===== src/rtl/data_bus_pkg.sv =====
// Shared types for the data memory bus arbiter: master identifiers, the default
// request bundle layout and the supported read-latency bound.
package data_bus_pkg;

  localparam int BUS_ADDR_WIDTH   = 32;
  localparam int BUS_DATA_WIDTH   = 32;
  localparam int MAX_READ_LATENCY = 4;

  typedef enum logic {
    M0 = 1'b0,
    M1 = 1'b1
  } master_id_t;

  // Request bundle for the default bus geometry.
  typedef struct packed {
    logic                        write;
    logic [BUS_ADDR_WIDTH-1:0]   address;
    logic [BUS_DATA_WIDTH-1:0]   write_data;
    logic [BUS_DATA_WIDTH/8-1:0] byte_enable;
  } bus_req_t;

  // The master that loses to, or wins against, the given one on a conflict.
  function automatic master_id_t other_master(input master_id_t id);
    master_id_t res;
    if (id == M0) begin
      res = M1;
    end else begin
      res = M0;
    end
    return res;
  endfunction

endpackage


===== src/rtl/bus_return_tracker.sv =====
// Tracks accepted reads through the memory latency: a {valid, id} shift pipe whose
// last stage names the master that owns the data currently on bus_read_data.
module bus_return_tracker
  import data_bus_pkg::*;
#(
  parameter int LATENCY = 1
) (
  input  logic       clock,
  input  logic       reset,
  input  logic       push_valid,
  input  master_id_t push_id,
  output logic       ret_valid,
  output master_id_t ret_id
);

  logic [LATENCY-1:0] valid_r;
  master_id_t         id_r [LATENCY];

  // Shift the read tags one stage per cycle; reset drops every read in flight.
  always_ff @(posedge clock) begin
    if (reset) begin
      valid_r <= '0;
      for (int i = 0; i < LATENCY; i++) begin
        id_r[i] <= M0;
      end
    end else begin
      valid_r[0] <= push_valid;
      id_r[0]    <= push_id;
      for (int i = 1; i < LATENCY; i++) begin
        valid_r[i] <= valid_r[i-1];
        id_r[i]    <= id_r[i-1];
      end
    end
  end

  assign ret_valid = valid_r[LATENCY-1];
  assign ret_id    = id_r[LATENCY-1];

endmodule


===== src/rtl/data_bus_arbiter.sv =====
// Two-master arbiter for the single data memory bus: M0 is the core load/store
// port, M1 the AES DMA port. Grants are per cycle, the winner's request drives the
// bus combinationally, and read data is routed back to the issuing master.
module data_bus_arbiter
  import data_bus_pkg::*;
#(
  parameter int ADDR_WIDTH     = BUS_ADDR_WIDTH,
  parameter int DATA_WIDTH     = BUS_DATA_WIDTH,
  parameter int READ_LATENCY   = 1,
  parameter int FIXED_PRIORITY = 0
) (
  input  logic                    clock,
  input  logic                    reset,
  input  logic                    m0_req,
  input  logic                    m0_write,
  input  logic [ADDR_WIDTH-1:0]   m0_address,
  input  logic [DATA_WIDTH-1:0]   m0_write_data,
  input  logic [DATA_WIDTH/8-1:0] m0_byte_enable,
  output logic                    m0_gnt,
  output logic                    m0_rvalid,
  output logic [DATA_WIDTH-1:0]   m0_read_data,
  input  logic                    m1_req,
  input  logic                    m1_write,
  input  logic [ADDR_WIDTH-1:0]   m1_address,
  input  logic [DATA_WIDTH-1:0]   m1_write_data,
  input  logic [DATA_WIDTH/8-1:0] m1_byte_enable,
  output logic                    m1_gnt,
  output logic                    m1_rvalid,
  output logic [DATA_WIDTH-1:0]   m1_read_data,
  output logic [ADDR_WIDTH-1:0]   bus_address,
  output logic [DATA_WIDTH-1:0]   bus_write_data,
  output logic [DATA_WIDTH/8-1:0] bus_byte_enable,
  output logic                    bus_read_enable,
  output logic                    bus_write_enable,
  input  logic [DATA_WIDTH-1:0]   bus_read_data
);

  localparam int BE_WIDTH = DATA_WIDTH / 8;

  typedef struct packed {
    logic                  write;
    logic [ADDR_WIDTH-1:0] address;
    logic [DATA_WIDTH-1:0] write_data;
    logic [BE_WIDTH-1:0]   byte_enable;
  } req_t;

  req_t       req0_s;
  req_t       req1_s;
  req_t       sel_req_s;
  logic       gnt0_s;
  logic       gnt1_s;
  master_id_t last_grant_r;
  logic       push_valid_s;
  master_id_t push_id_s;
  logic       ret_valid_s;
  master_id_t ret_id_s;

  assign req0_s = {m0_write, m0_address, m0_write_data, m0_byte_enable};
  assign req1_s = {m1_write, m1_address, m1_write_data, m1_byte_enable};

  // Pick at most one winner; on a conflict either M0 is fixed winner or the
  // master that did not win last time goes next, so nobody waits more than a cycle.
  always_comb begin
    gnt0_s = 1'b0;
    gnt1_s = 1'b0;
    if (reset) begin
      gnt0_s = 1'b0;
      gnt1_s = 1'b0;
    end else if (m0_req && m1_req) begin
      if (FIXED_PRIORITY != 0) begin
        gnt0_s = 1'b1;
      end else if (other_master(last_grant_r) == M0) begin
        gnt0_s = 1'b1;
      end else begin
        gnt1_s = 1'b1;
      end
    end else if (m0_req) begin
      gnt0_s = 1'b1;
    end else if (m1_req) begin
      gnt1_s = 1'b1;
    end else begin
      gnt0_s = 1'b0;
      gnt1_s = 1'b0;
    end
  end

  // Remember the most recent winner; idle cycles leave it untouched.
  always_ff @(posedge clock) begin
    if (reset) begin
      last_grant_r <= M1;
    end else if (gnt0_s) begin
      last_grant_r <= M0;
    end else if (gnt1_s) begin
      last_grant_r <= M1;
    end else begin
      last_grant_r <= last_grant_r;
    end
  end

  // Steer the winner's request onto the bus; an idle bus is driven all-zero.
  always_comb begin
    sel_req_s = '0;
    if (gnt0_s) begin
      sel_req_s = req0_s;
    end else if (gnt1_s) begin
      sel_req_s = req1_s;
    end else begin
      sel_req_s = '0;
    end
  end

  assign bus_address      = sel_req_s.address;
  assign bus_write_data   = sel_req_s.write_data;
  assign bus_byte_enable  = sel_req_s.byte_enable;
  assign bus_read_enable  = (gnt0_s | gnt1_s) & ~sel_req_s.write;
  assign bus_write_enable = (gnt0_s | gnt1_s) & sel_req_s.write;

  assign m0_gnt = gnt0_s;
  assign m1_gnt = gnt1_s;

  assign push_valid_s = bus_read_enable;
  assign push_id_s    = gnt1_s ? M1 : M0;

  bus_return_tracker #(
    .LATENCY (READ_LATENCY)
  ) u_tracker (
    .clock      (clock),
    .reset      (reset),
    .push_valid (push_valid_s),
    .push_id    (push_id_s),
    .ret_valid  (ret_valid_s),
    .ret_id     (ret_id_s)
  );

  // Route returning data to its owner; the other master sees zero data.
  always_comb begin
    m0_rvalid    = 1'b0;
    m1_rvalid    = 1'b0;
    m0_read_data = '0;
    m1_read_data = '0;
    if (ret_valid_s && (ret_id_s == M0)) begin
      m0_rvalid    = 1'b1;
      m0_read_data = bus_read_data;
    end else if (ret_valid_s && (ret_id_s == M1)) begin
      m1_rvalid    = 1'b1;
      m1_read_data = bus_read_data;
    end else begin
      m0_rvalid = 1'b0;
      m1_rvalid = 1'b0;
    end
  end

endmodule


===== config.mk =====
export PLATFORM = ihp-sg13g2
export DESIGN_NAME = data_bus_arbiter
export DESIGN_NICKNAME = d
export VERILOG_FILES = /design/src/rtl/data_bus_pkg.sv /design/src/rtl/bus_return_tracker.sv /design/src/rtl/data_bus_arbiter.sv
export SDC_FILE = /design/constraint.sdc
export NUM_CORES = 1
export LEC_CHECK = 0
export BUFFER_PORTS_ARGS = -buffer_cell sg13g2_buf_2
export CAP_MARGIN = 20
export CORE_ASPECT_RATIO = 2
export CORE_MARGIN = 20
export CORE_UTILIZATION = 35
export CTS_CLUSTER_SIZE = 7
export DETAILED_ROUTE_END_ITERATION = 12
export PLACE_DENSITY = 0.83
export SYNTH_ARGS = -nofsm -noshare
export SYNTH_HDL_FRONTEND = slang
export SYNTH_SLANG_ARGS = --single-unit

===== constraint.sdc =====
create_clock -name clock -period 0.85 [get_ports clock]
set_input_delay 0.1275 -clock clock [delete_from_list [all_inputs] [get_ports clock]]
set_output_delay 0.1275 -clock clock [all_outputs]
set_load 0.01 [all_outputs]

### Word level (Yosys, flattened, before mapping)

Memory sizes are Yosys's and may differ from the RTL's.
Cells that the tools add are included.

| storage, ports and cells | value |
|---|---|
| register bits after elaboration | 2 |
| memory bits (writable) | 1 |
| input bits | 174 |
| output and inout bits | 138 |
| word-level logic and storage cells | 41 |
| memories | 1 |

| cells by class | value |
|---|---|
| muxes and demuxes | 28 |
| bitwise logic cells | 5 |
| reduce and logical (&&, ||, !) cells | 5 |

Memories:

| memory | words | bits a word | read ports | clocked after memory_dff | write ports | line | RTL |
|---|---|---|---|---|---|---|---|
| u_tracker.id_r | 1 | 1 | 1 | 0 | 1 | bus_return_tracker.sv:17 | `master_id_t id_r [LATENCY];` |

Operators with widths:

| cell | number |
|---|---|
| $mux 69 | 2 |
| $mux 32 | 3 |
| $mux 1 | 23 |
| $logic_and 1x1->1 | 3 |
| $and 1x1->1 | 2 |
| $not 1->1 | 2 |
| $reduce_bool 2->1 | 1 |
| $or 1x1->1 | 1 |
| $reduce_or 1->1 | 1 |

### Depth between registers and ports, before layout

Gate-level depths: netlist of the first run.

| logic depth | value |
|---|---|
| depth in word-level cells | 10 |
| mapped depth | 6 |
| gate-level depth less buffers | 3 |

### Cells and area by module

A second synthesis of the first run with hierarchy kept.

| second synthesis, totals | value |
|---|---|
| cell total of the unflattened synthesis | 340 |
| area total of the unflattened synthesis | 3519.9 um^2 |

By module, submodules not included:

| module | instances | cells each | area an instance (um^2) | seq. area each (um^2) |
|---|---|---|---|---|
| data_bus_arbiter | 1 | 335 | 3396.6 | 49.0 |
| bus_return_tracker | 1 | 5 | 123.4 | 98.0 |

### Worst setup path after synthesis of the first run

No wires, ideal clock.

| timing | value |
|---|---|
| path type | register -> output |
| from | register last_grant_r |
| to | output port bus_address[23] |
| data arrival time | 0.659 ns |
| data required time | 0.722 ns |
| setup slack | 0.064 ns |
| stages on the path, launching flop included | 6 |
| buffers on the path | 2 |
| cell sequence | dfrbpq_1 nand2b_2 buf_16 buf_16 nand3_1 a21oi_1 |

| on the way | value |
|---|---|
| longest elaborated chain between the ends | 8 |
| elaborated cells on any way between the ends | 11 |
| classes of those cells | 11 x mux |

Ends and longest elaborated chain:

| what | line | RTL |
|---|---|---|
| start: declaration | data_bus_arbiter.sv:52 | `master_id_t last_grant_r;` |
| start signal: assignment | data_bus_arbiter.sv:96 | `last_grant_r <= last_grant_r;` |
| $mux 1 (*) | data_bus_pkg.sv:25 | `if (id == M0) begin` |
| $mux 1 (*) | data_bus_arbiter.sv:69 | `end else if (m0_req && m1_req) begin` |
| $mux 1 (*) | data_bus_arbiter.sv:66 | `if (reset) begin` |
| $mux 1 | data_bus_arbiter.sv:72 | `end else if (other_master(last_grant_r) == M0) begin` |
| $mux 1 | data_bus_arbiter.sv:69 |  |
| $mux 1 | data_bus_arbiter.sv:66 |  |
| $mux 69 | data_bus_arbiter.sv:105 | `end else if (gnt1_s) begin` |
| $mux 69 (*) | data_bus_arbiter.sv:103 | `if (gnt0_s) begin` |
| end: declaration | data_bus_arbiter.sv:30 | `output logic [ADDR_WIDTH-1:0] bus_address,` |

Every way passes the cells marked *; elsewhere a longest branch is shown, timed or not. The select of a mux whose other input is x is not followed.

### Worst setup path in the final report of the first run

| timing | value |
|---|---|
| from | register last_grant_r |
| to | output port bus_address[29] |

The elaborated chain is that of the path after synthesis.

==> qor.csv, run 1 <==
stage,metric,value,unit
timing,FMAX,973,MHz
yosys,Synth top area share,34.9,%
power,Net Sw Frac,35.2,%
layout,synth-to-layout area growth,108,%
floorplanning,Chip Height,184,um
yosys,count of different cell masters after synthesis,18,
layout,Layout Cells excl Fill,707,
clocking,CTS Buffer Depth,2,
timing,slew at the pin closest to its max-slew limit,0.176,ns
yosys,register area share after synthesis,4.06,%
place,Placed Instances,687,
timing,Pins Over Slew Limit,0,
layout,storage element area,151,um2
layout,"leading cell type in the layout, fill and taps excluded",buf_2,
timing,Setup Skew,0.00193,ns
job,max-cap violation count,0,
clocking,CTS buffer count,3,
drt,WL Metal2,11.7,mm
critical_path,Crit path arrival time,0.90,ns
floorplanning,row count,37,
drt,vias per inst,5.76,
layout,Antenna Cells,0,
clocking,Root Buffer,buf_8,
yosys,Synth Cell Area,3620,um2
global_routing,GRT Total Usage,13.3,%
drt,DR WL/cell,30.7,um
yosys,largest cells by area after synthesis,"nand3_1 35%, a21oi_1 17%, and2_1 16%",
clocking,Clock transition at path regs,0.02,ns
power,leak pwr,244,nW
timing,Final period util,121,%
yosys,Avg Inst Size Synth,10.7,um2
floorplanning,Starting Density,36.2,%
floorplanning,Die Span X,112,um
global_routing,initial antenna violation count,0,
place,Placer Congestion,0.665,
place,dpl ws,-0.110,ns
place,I/O Buffers,311,
drt,antenna-violating nets left,0,
clocking,CTS tree,done,
drt,vias,4071,
global_routing,first-pass GRT wire length,29.3,mm
yosys,cell count after synthesis,339,
run_status,run status,finished with violations,
global_routing,largest net degree at the start of global routing,9,
floorplanning,core area,10000,um2
power,switching power,0.000689,W
power,Tot Pwr,0.00196,W
layout,share of layout cells above drive strength 1,55.9,%
timing,Worst slew margin,93.0,%
power,sequential fraction of design power,10.4,%
clocking,clk sinks,3,
clocking,H-tree levels,1,
drt,residual DRC count,0,
power,Internal Pwr Total,0.00127,W
yosys,"flops & latches, synth",3,
power,Gate power share,72.7,%
hold_path,Min-Delay Path Class,in -> reg,
critical_path,critical path class,reg -> out,
power,cell area power density,261,nW/um2
layout,FILL cells,471,
timing,max-fanout violation count,0,
floorplanning,TAP cells,0,
global_routing,vias in the first global route,3630,
timing,worst setup margin,-0.178,ns
critical_path,CP Launch Type,flip-flop,
clocking,clock insertion delay at the later pin of the skew report,0.12,ns
yosys,Synth warnings,1,
critical_path,crit end category,primary output,
critical_path,largest fanout on the critical path,6,
layout,most frequent cells in the layout,"328 x buf_2, 139 x nand3_1, 64 x and2_1",
power,clock power share,16.8,%
timing,Final Hold Vio Count,0,
global_routing,total grt overflow,0,
floorplanning,die area,20600,um2
yosys,"area leader, netlist",nand3_1,
drt,detailed-router iteration count before antenna repair,4,
place,hpwl dp,17.5,mm
run_status,failing checks,setup timing,
layout,footprint of the multi-input gates,2650,um2
drt,Post-Route WL,21.7,mm
critical_path,"Req. time, crit path",0.72,ns
layout,Post-layout nets,882,
drt,Metal4 routed WL,1.42,mm
floorplanning,# IOs,312,
timing,# setup viols final,136,
drt,routed wl Metal3,8.61,mm
drt,initial drt markers,338,
power,Worst VDD drop,4050,uV
timing,Final min period,1.03,ns
timing,RSZ-0062 raised after global routing,true,
-- logic make-up (layout without fill, tap and decap cells) --
logic type	count (synthesis)	in the layout	share of synthesized area, %
other cells	1	3	0.201
buf+inv	48	414	23.6
compound gates	71	71	17.8
flops	3	3	4.06
simple gates	216	216	54.3
-- power groups by stage --
| stage | clock network [W] | registers (W) | logic (W) |
|---|---|---|---|
| after floorplan | 0 | 0.000202 | 0.000572 |
| after global placement | 0 | 0.000202 | 0.00112 |
| after detailed placement | 0 | 0.000203 | 0.00115 |
| after CTS | 0.000333 | 0.000203 | 0.00132 |
| after global routing | 0.000351 | 0.000205 | 0.00151 |
| final | 0.000329 | 0.000204 | 0.00142 |
-- sequential cells by signal, summed over array words and instances, names as in the netlist --
signal and cells:
last_grant_r 1, u_tracker.id_r 1, u_tracker.ret_valid 1
-- layout make-up --
| cell class | count | share of cell area [%] |
|---|---|---|
| multi-input combinational | 287 | 35.4 |
| sequential | 3 | 2.01 |
| tie | 3 | 0.290 |
| clock inverter | 1 | 0.0725 |
| clock buffer | 3 | 0.942 |
| timing repair buffer | 410 | 61.3 |
-- worst paths after layout --
kind | slack (ns) | to | cells after the start | start
worst min register to register | 0.41 | last_grant_r | 3 | last_grant_r
worst max-delay path | -0.18 | bus_address[29] | 6 | last_grant_r
worst min-delay path | 0.30 | u_tracker.ret_valid | 5 | m0_write
worst max register to register | 0 | u_tracker.ret_valid | 7 | last_grant_r
-- per-stage QoR --
step | area [um2] | utilization [%] | hold slack, ns | setup TNS, ns
2_1_floorplan | 3630 | - | 0.272 | 0
3_3_place_gp | 6520 | 65.2 | 0.398 | -3.23
3_5_place_dp | 6520 | 65.2 | 0.416 | -4.57
4_1_cts | 7230 | 72.3 | 0.302 | -13.76
5_1_grt | 7510 | 75.1 | 0.346 | -21.31
6_report | 7510 | 75.1 | 0.297 | -15.44
-- timing repair --
action                                  CTS  global route
hold buffers                              0             0
pin swaps                               179            45
gates resized for setup                  54            21
setup buffers                            13             4
endpoints found under the setup margin  130           138
-- per-layer routing --
metal,vias up,GRT usage [%],share of wire (%)
Metal5,-,0,0
Metal2,1882,37.8,54
Metal3,257,17.8,40
Metal4,0,0.472,6.5
Metal1,1932,-,-
-- synth_stat cells --
cell type,instances
nand3b_1,1
or2_1,1
buf_16,9
dfrbpq_1,3
buf_8,9
buf_1,21
nor2_1,4
nand2b_2,1
tiehi,1
buf_2,9
o21ai_1,2
nand3_1,139
nand2_2,2
nand2b_1,1
nor2b_1,1
and2_1,65
nand2_1,1
a21oi_1,69
-- critical path: stages, from the launching register on --
cell and delay, ns:
dfrbpq_2 0.19, nand2b_2 0.11, buf_8 0.10, buf_8 0.08
nand3_1 0.11, a21oi_2 0.09, buf_2 0.10
Power figures use the tool's default switching activity.
==> run 2, diff against run 1 <==
CORE_ASPECT_RATIO = default   (was 2)
CORE_UTILIZATION = 38   (was 35)
PLACE_DENSITY = 0.89   (was 0.83)
clock period = 1.3 ns   (was 0.85 ns; I/O delays follow)
==> run 2 against run 1 <==
The flow now finishes without violations. Worst hold slack worse by 0.0061 ns. Wire length down 8.7%. Total power down 51%. Largest power group unchanged.
==> qor.csv, run 2 (synthesis gave the netlist of run 1 again) <==
stage,metric,value,unit,change
run_status,run status,completed,,
critical_path,RR Startpoint,last_grant_r,,
global_routing,total grt overflow,0,,unchanged
global_routing,vias in the first global route,3593,,-1.0%
critical_path,CP Launch Type,flip-flop,,
layout,Final Util,68.5,%,-6.6 points
timing,FMAX,790,MHz,
global_routing,Metal3 usage,20.6,%,+2.8 points
critical_path,crit path cell chain,nor2b_1 -> buf_1 -> buf_1 -> and2_1 -> buf_2,,
drt,DR WL/cell,29.1,um,-5.1%
power,Gate power share,74.0,%,+1.3 points
drt,Post-Route WL,19.8,mm,-8.7%
power,clock power share,12.2,%,-4.6 points
place,I/O Buffers,311,,unchanged
clocking,clk sinks,3,,unchanged
floorplanning,TAP cells,0,,unchanged
power,leak pwr,228,nW,-6.8%
power,sequential fraction of design power,13.8,%,+3.4 points
place,Placer Congestion,0.675,,+1.5%
clocking,post-CTS setup buffer count,0,,-13
clocking,CTS tree,done,,
timing,Final period util,97.4,%,
critical_path,Worst Setup SP,u_tracker.ret_valid,,
critical_path,CP endpoint,m0_read_data[20],,
critical_path,Worst R2R End,u_tracker.ret_valid,,
floorplanning,Chip Height,138,um,-25%
drt,vias,3752,,-7.8%
global_routing,routing usage on Metal4,0.589,%,+0.12 points
power,Tot Pwr,0.000955,W,-51%
drt,vias per inst,5.52,,-4.2%
floorplanning,row count,25,,-32%
layout,footprint of the multi-input gates,2620,um2,-1.2%
global_routing,first-pass GRT wire length,27.9,mm,-4.6%
layout,synth-to-layout area growth,73.5,%,
critical_path,Worst path most repeated cell,buf_1,,
critical_path,reg2reg path depth,4,,-3
global_routing,largest net degree at the start of global routing,9,,unchanged
floorplanning,core area,9160,um2,-8.4%
power,switching power,0.000387,W,-44%
layout,Post-layout nets,855,,-3.1%
floorplanning,die area,18900,um2,-8.0%
critical_path,reg-to-reg setup timing slack,0.53,ns,+0.53 ns
clocking,Root Buffer,buf_4,,
clocking,CTS Buffer Depth,2,,unchanged
clocking,Clock transition at path regs,0.03,ns,about the same
critical_path,Crit path arrival time,1.07,ns,+0.17 ns
timing,Worst slew margin,93.4,%,+0.36 points
place,hpwl dp,17.8,mm,+1.8%
drt,residual DRC count,0,,unchanged
power,Internal Pwr Total,0.000568,W,-55%
critical_path,crit end category,primary output,,
power,cell area power density,152,nW/um2,-42%
drt,detailed-router iteration count before antenna repair,5,,+1
job,max-cap violation count,0,,unchanged
layout,"leading cell type in the layout, fill and taps excluded",buf_2,,
layout,most frequent cells in the layout,"327 x buf_2, 139 x nand3_1, 66 x a21oi_1",,
global_routing,initial antenna violation count,0,,unchanged
floorplanning,Die Span X,138,um,+23%
global_routing,GRT Total Usage,13.3,%,-0.054 points
timing,Final min period,1.27,ns,
critical_path,Crit path largest cell delay,0.18,ns,about the same
critical_path,CP max stage cell,dfrbpq_1,,
layout,FILL cells,524,,+11%
layout,share of layout cells above drive strength 1,50.4,%,-5.4 points
timing,RSZ-0062 raised after global routing,true,,
timing,Pins Over Slew Limit,0,,unchanged
timing,# setup viols final,0,,-100%
drt,initial drt markers,261,,-23%
timing,Setup Skew,0.000321,ns,-0.00160 ns
timing,max-fanout violation count,0,,unchanged
clocking,CTS hold repair buffers,0,,unchanged
timing,slew at the pin closest to its max-slew limit,0.167,ns,-0.00892 ns
hold_path,Cells on Worst Hold Path,4,,-1
floorplanning,# IOs,312,,unchanged
timing,Final Hold Vio Count,0,,unchanged
clocking,clock insertion delay at the later pin of the skew report,0.15,ns,+0.03 ns
critical_path,"Req. time, crit path",1.11,ns,+0.39 ns
critical_path,largest fanout on the critical path,7,,+1
power,Net Sw Frac,40.5,%,+5.3 points
layout,Antenna Cells,0,,unchanged
critical_path,critical path class,reg -> out,,
power,Worst VDD drop,2400,uV,-41%
layout,storage element area,147,um2,-2.4%
clocking,H-tree levels,1,,unchanged
drt,antenna-violating nets left,0,,unchanged
clocking,CTS buffer count,3,,unchanged
global_routing,most used routing layer,Metal2,,
hold_path,Min-Delay Path Class,in -> reg,,
floorplanning,Starting Density,39.5,%,+3.3 points
global_routing,grt Metal2 use,33.6,%,-4.1 points
run 2: changes by cell type in the layout (fill, tap and decap cells not counted), moves of 2 or more:
cell | previous run | this run
buf_8 | 37 | 1
buf_16 | 12 | 0
buf_1 | 33 | 49
dfrbpq_2 | 2 | 0
buf_4 | 3 | 9
dfrbpq_1 | 1 | 3
a21oi_1 | 62 | 66
a21oi_2 | 7 | 3
run 2: layer usage:
metal | routed length (um) | share of wire [%] | up-vias
Metal5 | 11 | 0.056 | -
Metal4 | 800 | 4.0 | 2
Metal3 | 8820 | 44 | 158
Metal2 | 10200 | 51 | 1726
Metal1 | - | - | 1866
run 2: worst min-delay path by stage:
| stage | to | start | slack [ns] |
|---|---|---|---|
| 2_1_floorplan | last_grant_r | last_grant_r | 0.32 |
| 3_3_place_gp | last_grant_r | last_grant_r | 0.35 |
| 3_5_place_dp | last_grant_r | last_grant_r | 0.36 |
| 4_1_cts | u_tracker.ret_valid | m0_write | 0.29 |
| 5_1_grt | u_tracker.ret_valid | m1_write | 0.30 |
| 6_report | u_tracker.ret_valid | m0_write | 0.29 |
run 2: critical path: cells and delay by family (launching register included):
kind	cells	cell delay, ns
buf+inv	3	0.42
simple gates	2	0.32
flops	1	0.18
run 2: timing repair:
| item | 4_1_cts | 5_1_grt |
|---|---|---|
| pin swaps | 0 | 3 |
| resized for setup | 3 | 18 |
| setup endpoints to repair | 9 | 54 |
run 2: final cells by class:
cell class | count | share of cell area, %
Timing Repair Buffer | 383 | 54.7
Multi-Input combinational cell | 287 | 41.8
Sequential cell | 3 | 2.34
Clock buffer | 3 | 0.694
Tie cell | 3 | 0.347
Clock inverter | 1 | 0.0868
run 2: metrics by stage:
step / TNS (ns) / cells / setup slack, ns / hold WS (ns) / cell area (um2)
finish: 0 / 680 / 0.0335 / 0.291 / 6270
global route: -0.386 / 680 / -0.0386 / 0.304 / 6270
CTS: 0 / 680 / 0.000463 / 0.288 / 6210
detailed placement: 0 / 676 / 0.0214 / 0.358 / 6160
global placement: 0 / 675 / 0.106 / 0.349 / 6150
floorplan: 0 / 341 / 0.432 / 0.319 / 3630
run 2: power groups by stage:
stage          sequential (W)  clock [W]  combinational (W)
2_1_floorplan        0.000132          0           0.000374
3_3_place_gp         0.000133          0           0.000663
3_5_place_dp         0.000133          0           0.000686
4_1_cts              0.000132   0.000118           0.000690
5_1_grt              0.000133   0.000120           0.000761
6_report             0.000132   0.000117           0.000706
